File: config.mk
export PLATFORM = asap7
export DESIGN_NAME = qbus_slave_sequencer
export DESIGN_NICKNAME = d
export VERILOG_FILES = /design/src/rtl/qbus_slave_sequencer.sv
export SDC_FILE = /design/constraint.sdc
export NUM_CORES = 1
export LEC_CHECK = 0
export ABC_AREA = 1
export BUFFER_PORTS_ARGS = -buffer_cell BUFx2_ASAP7_75t_R
export CORE_AREA = 1 1 10.9 11.1
export CORNER = TC
export DETAILED_ROUTE_END_ITERATION = 16
export DIE_AREA = 0 0 11.9 12.1
export GPL_ROUTABILITY_DRIVEN = 0
export PLACE_DENSITY = 0.58
export SKIP_LAST_GASP = 1
export SLEW_MARGIN = 20
export SYNTH_ARGS = -nofsm -noshare
export SYNTH_HDL_FRONTEND = slang
export SYNTH_SLANG_ARGS = --single-unit
File: constraint.sdc
# times in ps, capacitances in fF
create_clock -name qclk -period 347 [get_ports qclk]
set_clock_uncertainty 5 [all_clocks]
set_input_delay 17.35 -clock qclk [delete_from_list [all_inputs] [get_ports qclk]]
set_output_delay 17.35 -clock qclk [all_outputs]
set_load 2 [all_outputs]
File: src/rtl/qbus_slave_sequencer.sv
// qbus_slave_sequencer
//   Q-bus slave-side cycle sequencer that is shared by up to NDEV I/O page
//   devices. It decodes DATI, DATO, DATIO and interrupt-acknowledge cycles
//   from the synchronized bus strobes. It selects the lowest-indexed
//   responding device, steers that device's read data or vector onto TDL,
//   generates TRPLY, and issues one-cycle per-device read and write strobes.
//
// Ports
//   qclk          : 20 MHz system clock, the only clock
//   reset         : synchronous, active-high
//   RSYNC, RDIN, RDOUT, RIAK : synchronized bus strobes, active-high
//   dev_match     : per-device address match
//   dev_tdl       : per-device read data, device i at [16i+15:16i]
//   dev_irq       : per-device interrupt requests
//   dev_vec       : per-device 9-bit vectors, device i at [9i+8:9i]
//   TDL, TDL_oe   : bus data and its driver enable
//   TRPLY         : bus reply
//   TIRQ          : bus interrupt request (registered OR of dev_irq)
//   TIAKO         : interrupt-acknowledge daisy-chain output
//   write_pulse   : one-cycle write strobe to the selected device
//   read_pulse    : one-cycle read-side-effect strobe to the selected device
//   assert_vector : the granted device is having its vector read
//   irq_ack       : one-cycle pulse when the vector reply is given
module qbus_slave_sequencer #(
  parameter int REPLY_DLY = 2,
  parameter int NDEV      = 4
) (
  input  logic                 qclk,
  input  logic                 reset,
  input  logic                 RSYNC,
  input  logic                 RDIN,
  input  logic                 RDOUT,
  input  logic                 RIAK,
  input  logic [NDEV-1:0]      dev_match,
  input  logic [16*NDEV-1:0]   dev_tdl,
  input  logic [NDEV-1:0]      dev_irq,
  input  logic [9*NDEV-1:0]    dev_vec,
  output logic [15:0]          TDL,
  output logic                 TDL_oe,
  output logic                 TRPLY,
  output logic                 TIRQ,
  output logic                 TIAKO,
  output logic [NDEV-1:0]      write_pulse,
  output logic [NDEV-1:0]      read_pulse,
  output logic [NDEV-1:0]      assert_vector,
  output logic [NDEV-1:0]      irq_ack
);

  localparam int IW  = (NDEV > 1) ? $clog2(NDEV) : 1;
  // The counter stops one step past REPLY_DLY. This makes "cnt == REPLY_DLY"
  // true for exactly one cycle, which is what the irq_ack pulse needs.
  localparam int SAT = REPLY_DLY + 1;
  localparam int CW  = $clog2(SAT + 1);
  localparam logic [CW-1:0] CNT_SAT = CW'(SAT);
  localparam logic [CW-1:0] CNT_DLY = CW'(REPLY_DLY);

  typedef enum logic [3:0] {
    IDLE, SEL, DATI, DATI_END, DATO, DATO_END, WAIT_END, IAK, IAK_END
  } state_t;

  state_t          state, state_next;
  logic [IW-1:0]   sel, grant;
  logic [CW-1:0]   cnt;
  logic            rsync_q, riak_q;
  logic            tirq_q, tiako_q;
  logic            rsync_rise, riak_rise;

  function automatic logic [IW-1:0] lowest(input logic [NDEV-1:0] v);
    lowest = '0;
    for (int i = NDEV - 1; i >= 0; i--)
      if (v[i]) lowest = i[IW-1:0];
  endfunction

  assign rsync_rise = RSYNC & ~rsync_q;
  assign riak_rise  = RIAK  & ~riak_q;

  // The strobe history keeps sampling through reset. A strobe that is still
  // high when reset is released is therefore not seen as a new rising edge,
  // and the interrupted cycle is ignored until RSYNC rises again.
  always_ff @(posedge qclk) begin
    rsync_q <= RSYNC;
    riak_q  <= RIAK;
  end

  // State, device latches and the reply-delay counter. The counter restarts
  // on every state change and then saturates, so each state sees a count of
  // cycles since it was entered.
  // TIAKO passes RIAK down the chain only when the acknowledge arrived in IDLE
  // with no local request, and it stays passed until RIAK drops.
  always_ff @(posedge qclk) begin
    if (reset) begin
      state   <= IDLE;
      sel     <= '0;
      grant   <= '0;
      cnt     <= '0;
      tirq_q  <= 1'b0;
      tiako_q <= 1'b0;
    end else begin
      state  <= state_next;
      tirq_q <= |dev_irq;
      if (state != state_next)
        cnt <= '0;
      else if (cnt != CNT_SAT)
        cnt <= cnt + 1'b1;
      if (state == IDLE && rsync_rise)
        sel <= lowest(dev_match);
      if (state == IDLE && !RSYNC && riak_rise && (|dev_irq))
        grant <= lowest(dev_irq);
      tiako_q <= (state == IDLE) && !RSYNC && RIAK &&
                 (tiako_q || (riak_rise && !(|dev_irq)));
    end
  end

  // Next-state and Moore outputs. An RSYNC drop in SEL, DATI, DATO or
  // WAIT_END aborts to IDLE. In SEL, RDIN is checked first so that it wins
  // over RDOUT. While reset is high, every output is forced low.
  always_comb begin
    state_next    = state;
    TDL           = '0;
    TDL_oe        = 1'b0;
    TRPLY         = 1'b0;
    write_pulse   = '0;
    read_pulse    = '0;
    assert_vector = '0;
    irq_ack       = '0;
    TIRQ          = tirq_q;
    TIAKO         = tiako_q;
    case (state)
      IDLE: begin
        if (rsync_rise)
          state_next = (|dev_match) ? SEL : WAIT_END;
        else if (!RSYNC && riak_rise && (|dev_irq))
          state_next = IAK;
      end
      SEL: begin
        if (!RSYNC)     state_next = IDLE;
        else if (RDIN)  state_next = DATI;
        else if (RDOUT) state_next = DATO;
      end
      DATI: begin
        TDL             = dev_tdl[16*sel +: 16];
        TDL_oe          = 1'b1;
        read_pulse[sel] = (cnt == '0);
        TRPLY           = (cnt >= CNT_DLY);
        if (!RSYNC)     state_next = IDLE;
        else if (!RDIN) state_next = DATI_END;
      end
      DATI_END: state_next = SEL;
      DATO: begin
        write_pulse[sel] = (cnt == '0);
        TRPLY            = (cnt != '0);
        if (!RSYNC)      state_next = IDLE;
        else if (!RDOUT) state_next = DATO_END;
      end
      DATO_END: state_next = SEL;
      WAIT_END: begin
        if (!RSYNC) state_next = IDLE;
      end
      IAK: begin
        TDL                  = {7'b0, dev_vec[9*grant +: 9]};
        TDL_oe               = 1'b1;
        assert_vector[grant] = 1'b1;
        TRPLY                = (cnt >= CNT_DLY);
        irq_ack[grant]       = (cnt == CNT_DLY);
        if (!RIAK) state_next = IAK_END;
      end
      IAK_END: state_next = IDLE;
      default: state_next = IDLE;
    endcase
    if (reset) begin
      TDL           = '0;
      TDL_oe        = 1'b0;
      TRPLY         = 1'b0;
      TIRQ          = 1'b0;
      TIAKO         = 1'b0;
      write_pulse   = '0;
      read_pulse    = '0;
      assert_vector = '0;
      irq_ack       = '0;
    end
  end

endmodule

* After elaboration in Yosys (flattened, before gate mapping) *
Index checks and enable logic that the tools add are counted.

word-level totals
  input bits = 114
  output and inout bits = 36
  register bits after elaboration = 14
  word-level logic and storage cells = 96

operators by class
  bitwise logic cells = 6
  $add $sub $neg = 1
  reduce and logical (&&, ||, !) cells = 22
  multiplexer cells = 41
  magnitude comparators = 5
  shift operators = 2
  multiply operators = 1
  eq/ne operators = 10

operators with widths
  kind                                                                          number
  4-bit two-way mux                                                             19
  64-bit by 7-bit indexed part select with 16-bit output                        1
  36-bit by 7-bit indexed part select with 9-bit output                         1
  16-bit one-hot mux with 2 select lines                                        1
  4-bit one-hot mux with 7 select lines                                         1
  4-bit by 3-bit == test with 1-bit output, second input constant               4
  16-bit two-way mux                                                            1
  2-bit two-way mux                                                             8
  1-bit logical AND                                                             11
  4-bit bitwise AND                                                             2
  4-bit by 2-bit == test with 1-bit output, second input constant               2
  4-bit OR reduction                                                            2
  1-bit two-way mux                                                             7
  2-bit by 3-bit less-than comparator with 1-bit output, second input constant  2
  4-bit by 2-bit multiplier with 6-bit output, first input constant             1
  2-bit OR reduction                                                            3
  1-bit demux with 2-bit select                                                 2
  4-bit by 1-bit == test with 1-bit output, second input constant               1
  2-bit by 1-bit >= comparator with 1-bit output, second input constant         2
  4-bit logical NOT                                                             1
  4-bit != test                                                                 1
  3-bit two-way mux                                                             1
  2-bit by 1-bit adder with 2-bit output, second input constant                 1
  1-bit bitwise AND                                                             2
  9 further kinds                                                               11

* Longest topological paths before layout *
Gate-level depths: netlist of run 1.

  depth after elaboration = 9
  mapped depth = 11
  depth with buffers taken out = 10

* Worst setup path before layout of run 1 *
Ideal clock, no wire load.

  kind = register to register
  from = register state[2]
  to = register cnt[0]
  buffers on the path = 0
  required time = 320.9 ps
  slack = 92.7 ps
  period minus slack after synthesis = 254.3 ps
  stages on the path, launching flop included = 9
  library setup time = 21.1 ps
  arrival = 228.2 ps
  cell sequence = DFFHQNx1 NAND2x2 NOR2x2 AND2x4 NAND2x2 NAND2x2 NOR2x2 NAND2x2 NOR3x1

on the way
  longest elaborated chain between the ends = 6
  elaborated cells on any way between the ends = 23
  classes of those cells = 8 x eq/ne; 12 x mux; 3 x reduce/logical

RTL lines
  what                                   RTL line  source
  start, declared                        61        state_t state, state_next;
  start signal, assigned                 99        state <= state_next;
  4-bit two-way mux                      138       else if (RDOUT) state_next = DATO;
  4-bit two-way mux                      137       else if (RDIN) state_next = DATI;
  4-bit two-way mux                      136       if (!RSYNC) state_next = IDLE;
  4-bit one-hot mux with 7 select lines  128       case (state)
  4-bit != test *                        101       if (state != state_next)
  2-bit OR reduction (no source line) *  n/a
  end signal, assigned                   104       cnt <= cnt + 1'b1;
  end, declared                          63        logic [CW-1:0] cnt;

Mark *: on every way between the ends. The rest lies on a longest branch, timed or not.
A chain may end at the register's enable or synchronous reset.

* Worst setup path in the final report of run 1 *
  from = register sel[0]
  to = output port TDL[8]

on the way
  longest elaborated chain between the ends = 3

RTL lines
  what                                                    RTL line  source
  start, declared                                         62        logic [IW-1:0] sel, grant;
  start signal, assigned                                  106       sel <= lowest(dev_match);
  64-bit by 7-bit indexed part select with 16-bit output  141       TDL = dev_tdl[16*sel +: 16];
  16-bit one-hot mux with 2 select lines                  128
  16-bit two-way mux                                      170       if (reset) begin
  end, declared                                           38        output logic [15:0] TDL,

Every way passes these cells.

==> reports/metrics.yaml, run 1 <==
synthesis:
  synth_cell_types: 33
  synthesis.nets: 356
  ys_warn_count: 1
  synthArstFlopShare: 0
  synth_fa_ha_area_frac: 0
  synth-seq-cells: 14
  postSynthAreaPerCell_um2: 0.119
  ys_seq_area_frac: 0.142
  yosys_most_used_dff: "DFFHQNx1"
  synth_comb_area_leader: "compound AO/OA/AOI/OAI gates"
  syn_inst: 242
  synth-xor-area-share: 0.00608
  synth-simple-area-share: 0.366
  synth-compound-area-share: 0.401
  syn_area_um2: 28.8
global_route:
  grt_pass1_vias: 2946
  grt_usage: 0.0729
  grt_max_degree: 21
  globalRouteOverflowTotal: 0
  grt_pass1_wl_um: 1360
drt:
  viasPerCell: 6.28
  routedWlPerCell_um: 1.93
  drc_errors: 0
  wirelength_um: 901
  firstDrtPassIters: 3
  ant_nets: 0
  vias: 2926
  drtIter0Drc: 48
floorplan:
  initial_utilization: 0.293
  core_um2: 98.2
  std_cell_rows: 37
  die_h_um: 12.1
  die_x_um: 11.9
  ios: 150
  die_area_um2: 144
sta:
  period_minus_slack_ps: 332
  finalHoldViolCount: 0
  max_freq_ghz: 3.01
  setup_viol: 0
  timing.final.crit_share: 0.958
  setup_tns_ps: 0
  worst_pin_slew_ps: 114
  slew_viol_final: 0
  hold_slack_ps: 1.84
  rsz0062_at_grt: "no"
  slew_headroom: 0.644
place:
  dp_hpwl_um: 782
  io_buffer_count: 149
  placed_area_um2: 40.9
clocking:
  clk_path_buf_depth: 2
  clock_latency_ps: 43
  cts_tree: "done"
  htree_levels: 1
  clk_pin_slew_ps: 28
  cts_sinks: 14
  cts_root_buffer: "BUFx2"
  cts-buffers-inserted: 3
worst_setup_path:
  end_kind: "output port"
  path_buf_inv: 2
  ff2ff_setup_slack_ps: 75
  worst_ep_required_time_ps: 325
  critPathMaxStageDelay_ps: 68
  critPathKind: "reg -> out"
  cp-start-kind: "register"
  worstRegToRegCells: 9
  cp_max_fo: 18
  cp.arrival_ps: 310
  critical_path.top_delay_family: "compound AO/OA/AOI/OAI gates"
  crit_chain: "INVx1 > NOR2x1 > AO22x1 > AO221x1 > AO21x1 > BUFx2"
  critPathSlowestCell: "DFFHQNx1"
  reg2reg_to: "cnt[1]"
  timing.rr.start: "state[1]"
final_layout:
  layout-drive-gt1-share: 0.592
  antennaDiodeCount: 0
  final_util: 0.424
  syn2layout_area_growth_pct: 44.7
  nets: 507
  design_area_um2: 41.7
run_status:
  outcome: "complete, no violations"
flow_run:
  max-cap-violations: 0
hold_path:
  holdPathStages: 3
  min_from: "reset"
  hold_path_end: "state[2]"
  holdCritPathClass: "in -> reg"
power_and_ir_drop:
  ir_worst_vdd_uv: 2500
  power_density_mw_per_mm2: 6760
  leakage_nw: 37.0
## repair_timing
| item | CTS | global route |
|---|---|---|
| resized for setup | 0 | 1 |
| setup endpoints to repair | 0 | 4 |
| setup buffers | 0 | 0 |
| hold endpoints to repair | 3 | 1 |
| hold buffers | 4 | 1 |
## final cells by class
| type | count | area [um2] |
|---|---|---|
| flip-flops and latches | 14 | 4.08 |
| inverters | 23 | 1.24 |
| repair buffers | 158 | 11.6 |
| well taps | 74 | 2.16 |
| fillers | 537 | 56.5 |
| clock buffers | 4 | 0.335 |
| multi-input cells | 193 | 22.3 |
## Yosys cell counts, drive strengths merged (2+ instances only)
master,count,area [um2]
NAND2,24,2.74
OAI21,5,0.583
OR3,3,0.262
AOI21,4,0.467
AND3,16,1.40
OA21,20,2.04
DFFHQN,14,4.08
NOR2,25,2.60
NOR3,2,0.321
AND2,16,1.46
NAND3,8,1.55
AO221,9,1.31
OA211,4,0.467
AO22,42,5.51
AO21,10,0.875
INV,23,1.24
BUF,12,1.22
## worst max path at each step
stage            endpoint  startpoint  cells after the start  slack (ps)
2_1_floorplan      cnt[0]    state[2]                      8          93
3_3_place_gp   irq_ack[2]    state[3]                      6          62
3_5_place_dp   irq_ack[2]    state[3]                      6          57
4_1_cts        irq_ack[2]    state[3]                      6           5
5_1_grt            TDL[8]      sel[0]                      6           1
6_report           TDL[8]      sel[0]                      6          15
## cell usage in the layout (no fill, tap or decap), types with 11 or more instances in the layout
master / instances
AND2x2: 15
BUFx2: 157
OA21x2: 20
INVx1: 15
NAND2x1: 13
DFFHQNx1: 14
NAND2x2: 11
NOR2x1: 18
AND3x1: 15
AO22x1: 42
## flip-flops by register name, summed over array words and instances, names as in the netlist
register	count
sel	2
cnt	2
tirq_q	1
tiako_q	1
rsync_q	1
state	4
grant	2
riak_q	1
## routing by layer
layer / GRT usage / routed length (um)
M7: 0 / 0
M3: 0.134 / 367
M2: 0.155 / 319
M5: 0.0344 / 79
M6: 0 / 0
M4: 0.0356 / 135
## stage by stage
step,power [mW],worst slack (ps),cells
3_3_place_gp,0.253,62.3,457
2_1_floorplan,0.217,92.7,242
6_report,0.281,14.6,466
4_1_cts,0.284,4.58,465
5_1_grt,0.294,0.988,466
3_5_place_dp,0.254,57.4,457
## cells by family after synthesis
logic type / Yosys count
flops: 14
buf+inv: 35
compound gates: 96
xor+xnor: 1
simple gates: 96
## tightest hold or removal path: stages
cell     delay, ps
BUFx2           13
BUFx2           25
AOI21x1         11
## report_power, final
| group | internal (mW) | switching (mW) |
|---|---|---|
| logic | 0.0819 | 0.0990 |
| registers | 0.0595 | 0.0108 |
| clock network | 0.0141 | 0.0161 |
Power figures use the tool's default switching activity.
==> run 2, diff against run 1 <==
- clock period: 347 -> 403 ps (I/O delays scaled with it)
==> run 2 against run 1 <==
Total power shrank 14%. Global-route usage up 0.34 points. Setup slack better by 25 ps. Worst hold slack better by 1.8 ps. Largest cell class unchanged. Via count decreased by 0.38%. Cell count fell by 1.1%. Wire length is 2.8% higher.
==> reports/metrics.yaml, run 2 (synthesis results as in run 1) <==
final_layout:
  top_register: "state"
  mostFrequentLayoutCells: "156 x BUFx2, 42 x AO22x1, 20 x OA21x2"
  largest_reg_flops: 4  # unchanged
  layout-drive-gt1-share: 0.584  # -0.00786
  final_common_cell: "BUFx2"
  antennaDiodeCount: 0  # unchanged
  syn2layout_area_growth_pct: 43.1
  nets: 502  # -0.99%
worst_setup_path:
  cp_max_fo: 20  # +2
  path_buf_inv: 2  # unchanged
  reg2reg_to: "cnt[1]"
  timing.rr.start: "state[1]"
  critPathKind: "reg -> out"
  critPathMaxStageDelay_ps: 98  # +30 ps
  critical_path.top_delay_family: "simple AND/OR/NAND/NOR gates"
  crit_chain: "INVx3 > NOR2x2 > AND3x1 > AND3x1 > BUFx2"
  worst_ep_required_time_ps: 378  # +53 ps
  cp.depth: 5  # -1
  cp.arrival_ps: 338  # +28 ps
  end_kind: "output port"
  cp-start-kind: "register"
  worstRegToRegCells: 8  # -1
  crit_end: "read_pulse[1]"
  critPathSlowestCell: "DFFHQNx1"
  ff2ff_setup_slack_ps: 119  # +44 ps
  critPathLaunch: "state[0]"
  cpMostUsedCell: "AND3x1"
place:
  io_buffer_count: 149  # unchanged
  pre_cts_ws_ps: 88.9  # +31.5 ps
  dp_hpwl_um: 796  # +1.9%
global_route:
  grt_usage: 0.0763  # +0.00341
  grt_pass1_vias: 2929  # -0.58%
  grt_max_degree: 21  # unchanged
  grt_pass1_wl_um: 1410  # +3.8%
  globalRouteOverflowTotal: 0  # unchanged
sta:
  setup_tns_ps: 0  # unchanged
  hold_slack_ps: 3.62  # +1.78 ps
  rsz0062_at_grt: "no"
  layout_setup_ws_ps: 39.5  # +24.9 ps
  max_freq_ghz: 2.75
  setup_viol: 0  # unchanged
  finalHoldViolCount: 0  # unchanged
  period_minus_slack_ps: 364
  slew_viol_final: 0  # unchanged
  worst_pin_slew_ps: 144  # +30.5 ps
  timing.final.crit_share: 0.902
  slew_headroom: 0.549  # -0.0954
drt:
  ant_nets: 0  # unchanged
  viasPerCell: 6.32  # +0.70%
  dr_wl_m4_um: 130  # -3.7%
  m3_length_um: 383  # +4.4%
  wirelength_um: 926  # +2.8%
  drc_errors: 0  # unchanged
  vias: 2915  # -0.38%
  wl_m2_um: 336  # +5.3%
  top_layer: "M5"
  firstDrtPassIters: 2  # -1
  drtIter0Drc: 58  # +21%
  routedWlPerCell_um: 2.01  # +3.9%
power_and_ir_drop:
  power_density_mw_per_mm2: 5840  # -14%
  ir_worst_vdd_uv: 1780  # -29%
  finalPower_mw: 0.241  # -14%
  leakage_nw: 36.3  # -1.9%
clocking:
  cts_sinks: 14  # unchanged
  clock_latency_ps: 44  # about the same
  cts_tree: "done"
  htree_levels: 1  # unchanged
  cts-buffers-inserted: 3  # unchanged
  cts_root_buffer: "BUFx2"
  clk_pin_slew_ps: 28  # about the same
  cts.repair.resized: 0  # unchanged
  clk_path_buf_depth: 2  # unchanged
  postCtsHoldBufs: 4  # unchanged
  cts_post_setup_buffers_inserted: 0  # unchanged
floorplan:
  core_um2: 98.2  # unchanged
  die_area_um2: 144  # unchanged
  initial_utilization: 0.293  # unchanged
  ios: 150  # unchanged
  std_cell_rows: 37  # unchanged
  die_h_um: 12.1  # unchanged
  die_x_um: 11.9  # unchanged
run_status:
  outcome: "complete, no violations"
hold_path:
  holdCritPathClass: "in -> reg"
flow_run:
  max-cap-violations: 0  # unchanged
## run 2: changes by cell type in the layout (fill, tap and decap cells not counted)
cell    change
BUFx2       -1
AND3x2      -1
BUFx3       -4
AND3x1      +1
## run 2: through the flow
step | cells | utilization | cell area (um2)
after global placement | 453 | 0.413 | 40.6
final | 461 | 0.420 | 41.2
after detailed placement | 453 | 0.413 | 40.6
after global routing | 461 | 0.420 | 41.2
after floorplan | 242 | - | 28.8
after CTS | 461 | 0.420 | 41.2
## run 2: worst register-to-register path: stages (launching register included)
cell and delay [ps]:
DFFHQNx1 101, NAND2x2 38, NOR2x2 24, AND2x4 27
NAND2x2 19, NAND2x2 17, NOR2x2 14, NAND2x2 13
NOR3x1 15
## run 2: layout make-up
type	instances	area (um2)
Timing Repair Buffer	153	11.2
Clock buffer	4	0.335
Tap cell	74	2.16
Sequential cell	14	4.08
Multi-Input combinational cell	193	22.2
Fill cell	535	57.0
Inverter	23	1.24
## run 2: how the worst min path moves through the flow
stage | startpoint | endpoint | slack, ps | cells past startpoint
6_report | RSYNC | rsync_q | 4 | 2
3_3_place_gp | RIAK | riak_q | 33 | 1
4_1_cts | RSYNC | rsync_q | 3 | 2
3_5_place_dp | RIAK | riak_q | 34 | 1
2_1_floorplan | RIAK | riak_q | 5 | 0
5_1_grt | RSYNC | rsync_q | 2 | 2
## run 2: layer usage
| layer | vias to the layer above | track usage |
|---|---|---|
| M2 | 1455 | 0.170 |
| M4 | 72 | 0.0296 |
| M6 | 0 | 0 |
| M5 | 0 | 0.0321 |
| M7 | - | 0 |
| M3 | 215 | 0.143 |
| M1 | 1173 | - |
## run 2: power breakdown
group / total [mW] / leakage (nW) / internal (mW) / switching [mW]
Sequential: 0.0643 / 3.14 / 0.0513 / 0.0131
Clock: 0.0261 / 0.341 / 0.0122 / 0.0139
Combinational: 0.150 / 32.8 / 0.0685 / 0.0818
Total: 0.241 / 36.3 / 0.132 / 0.109
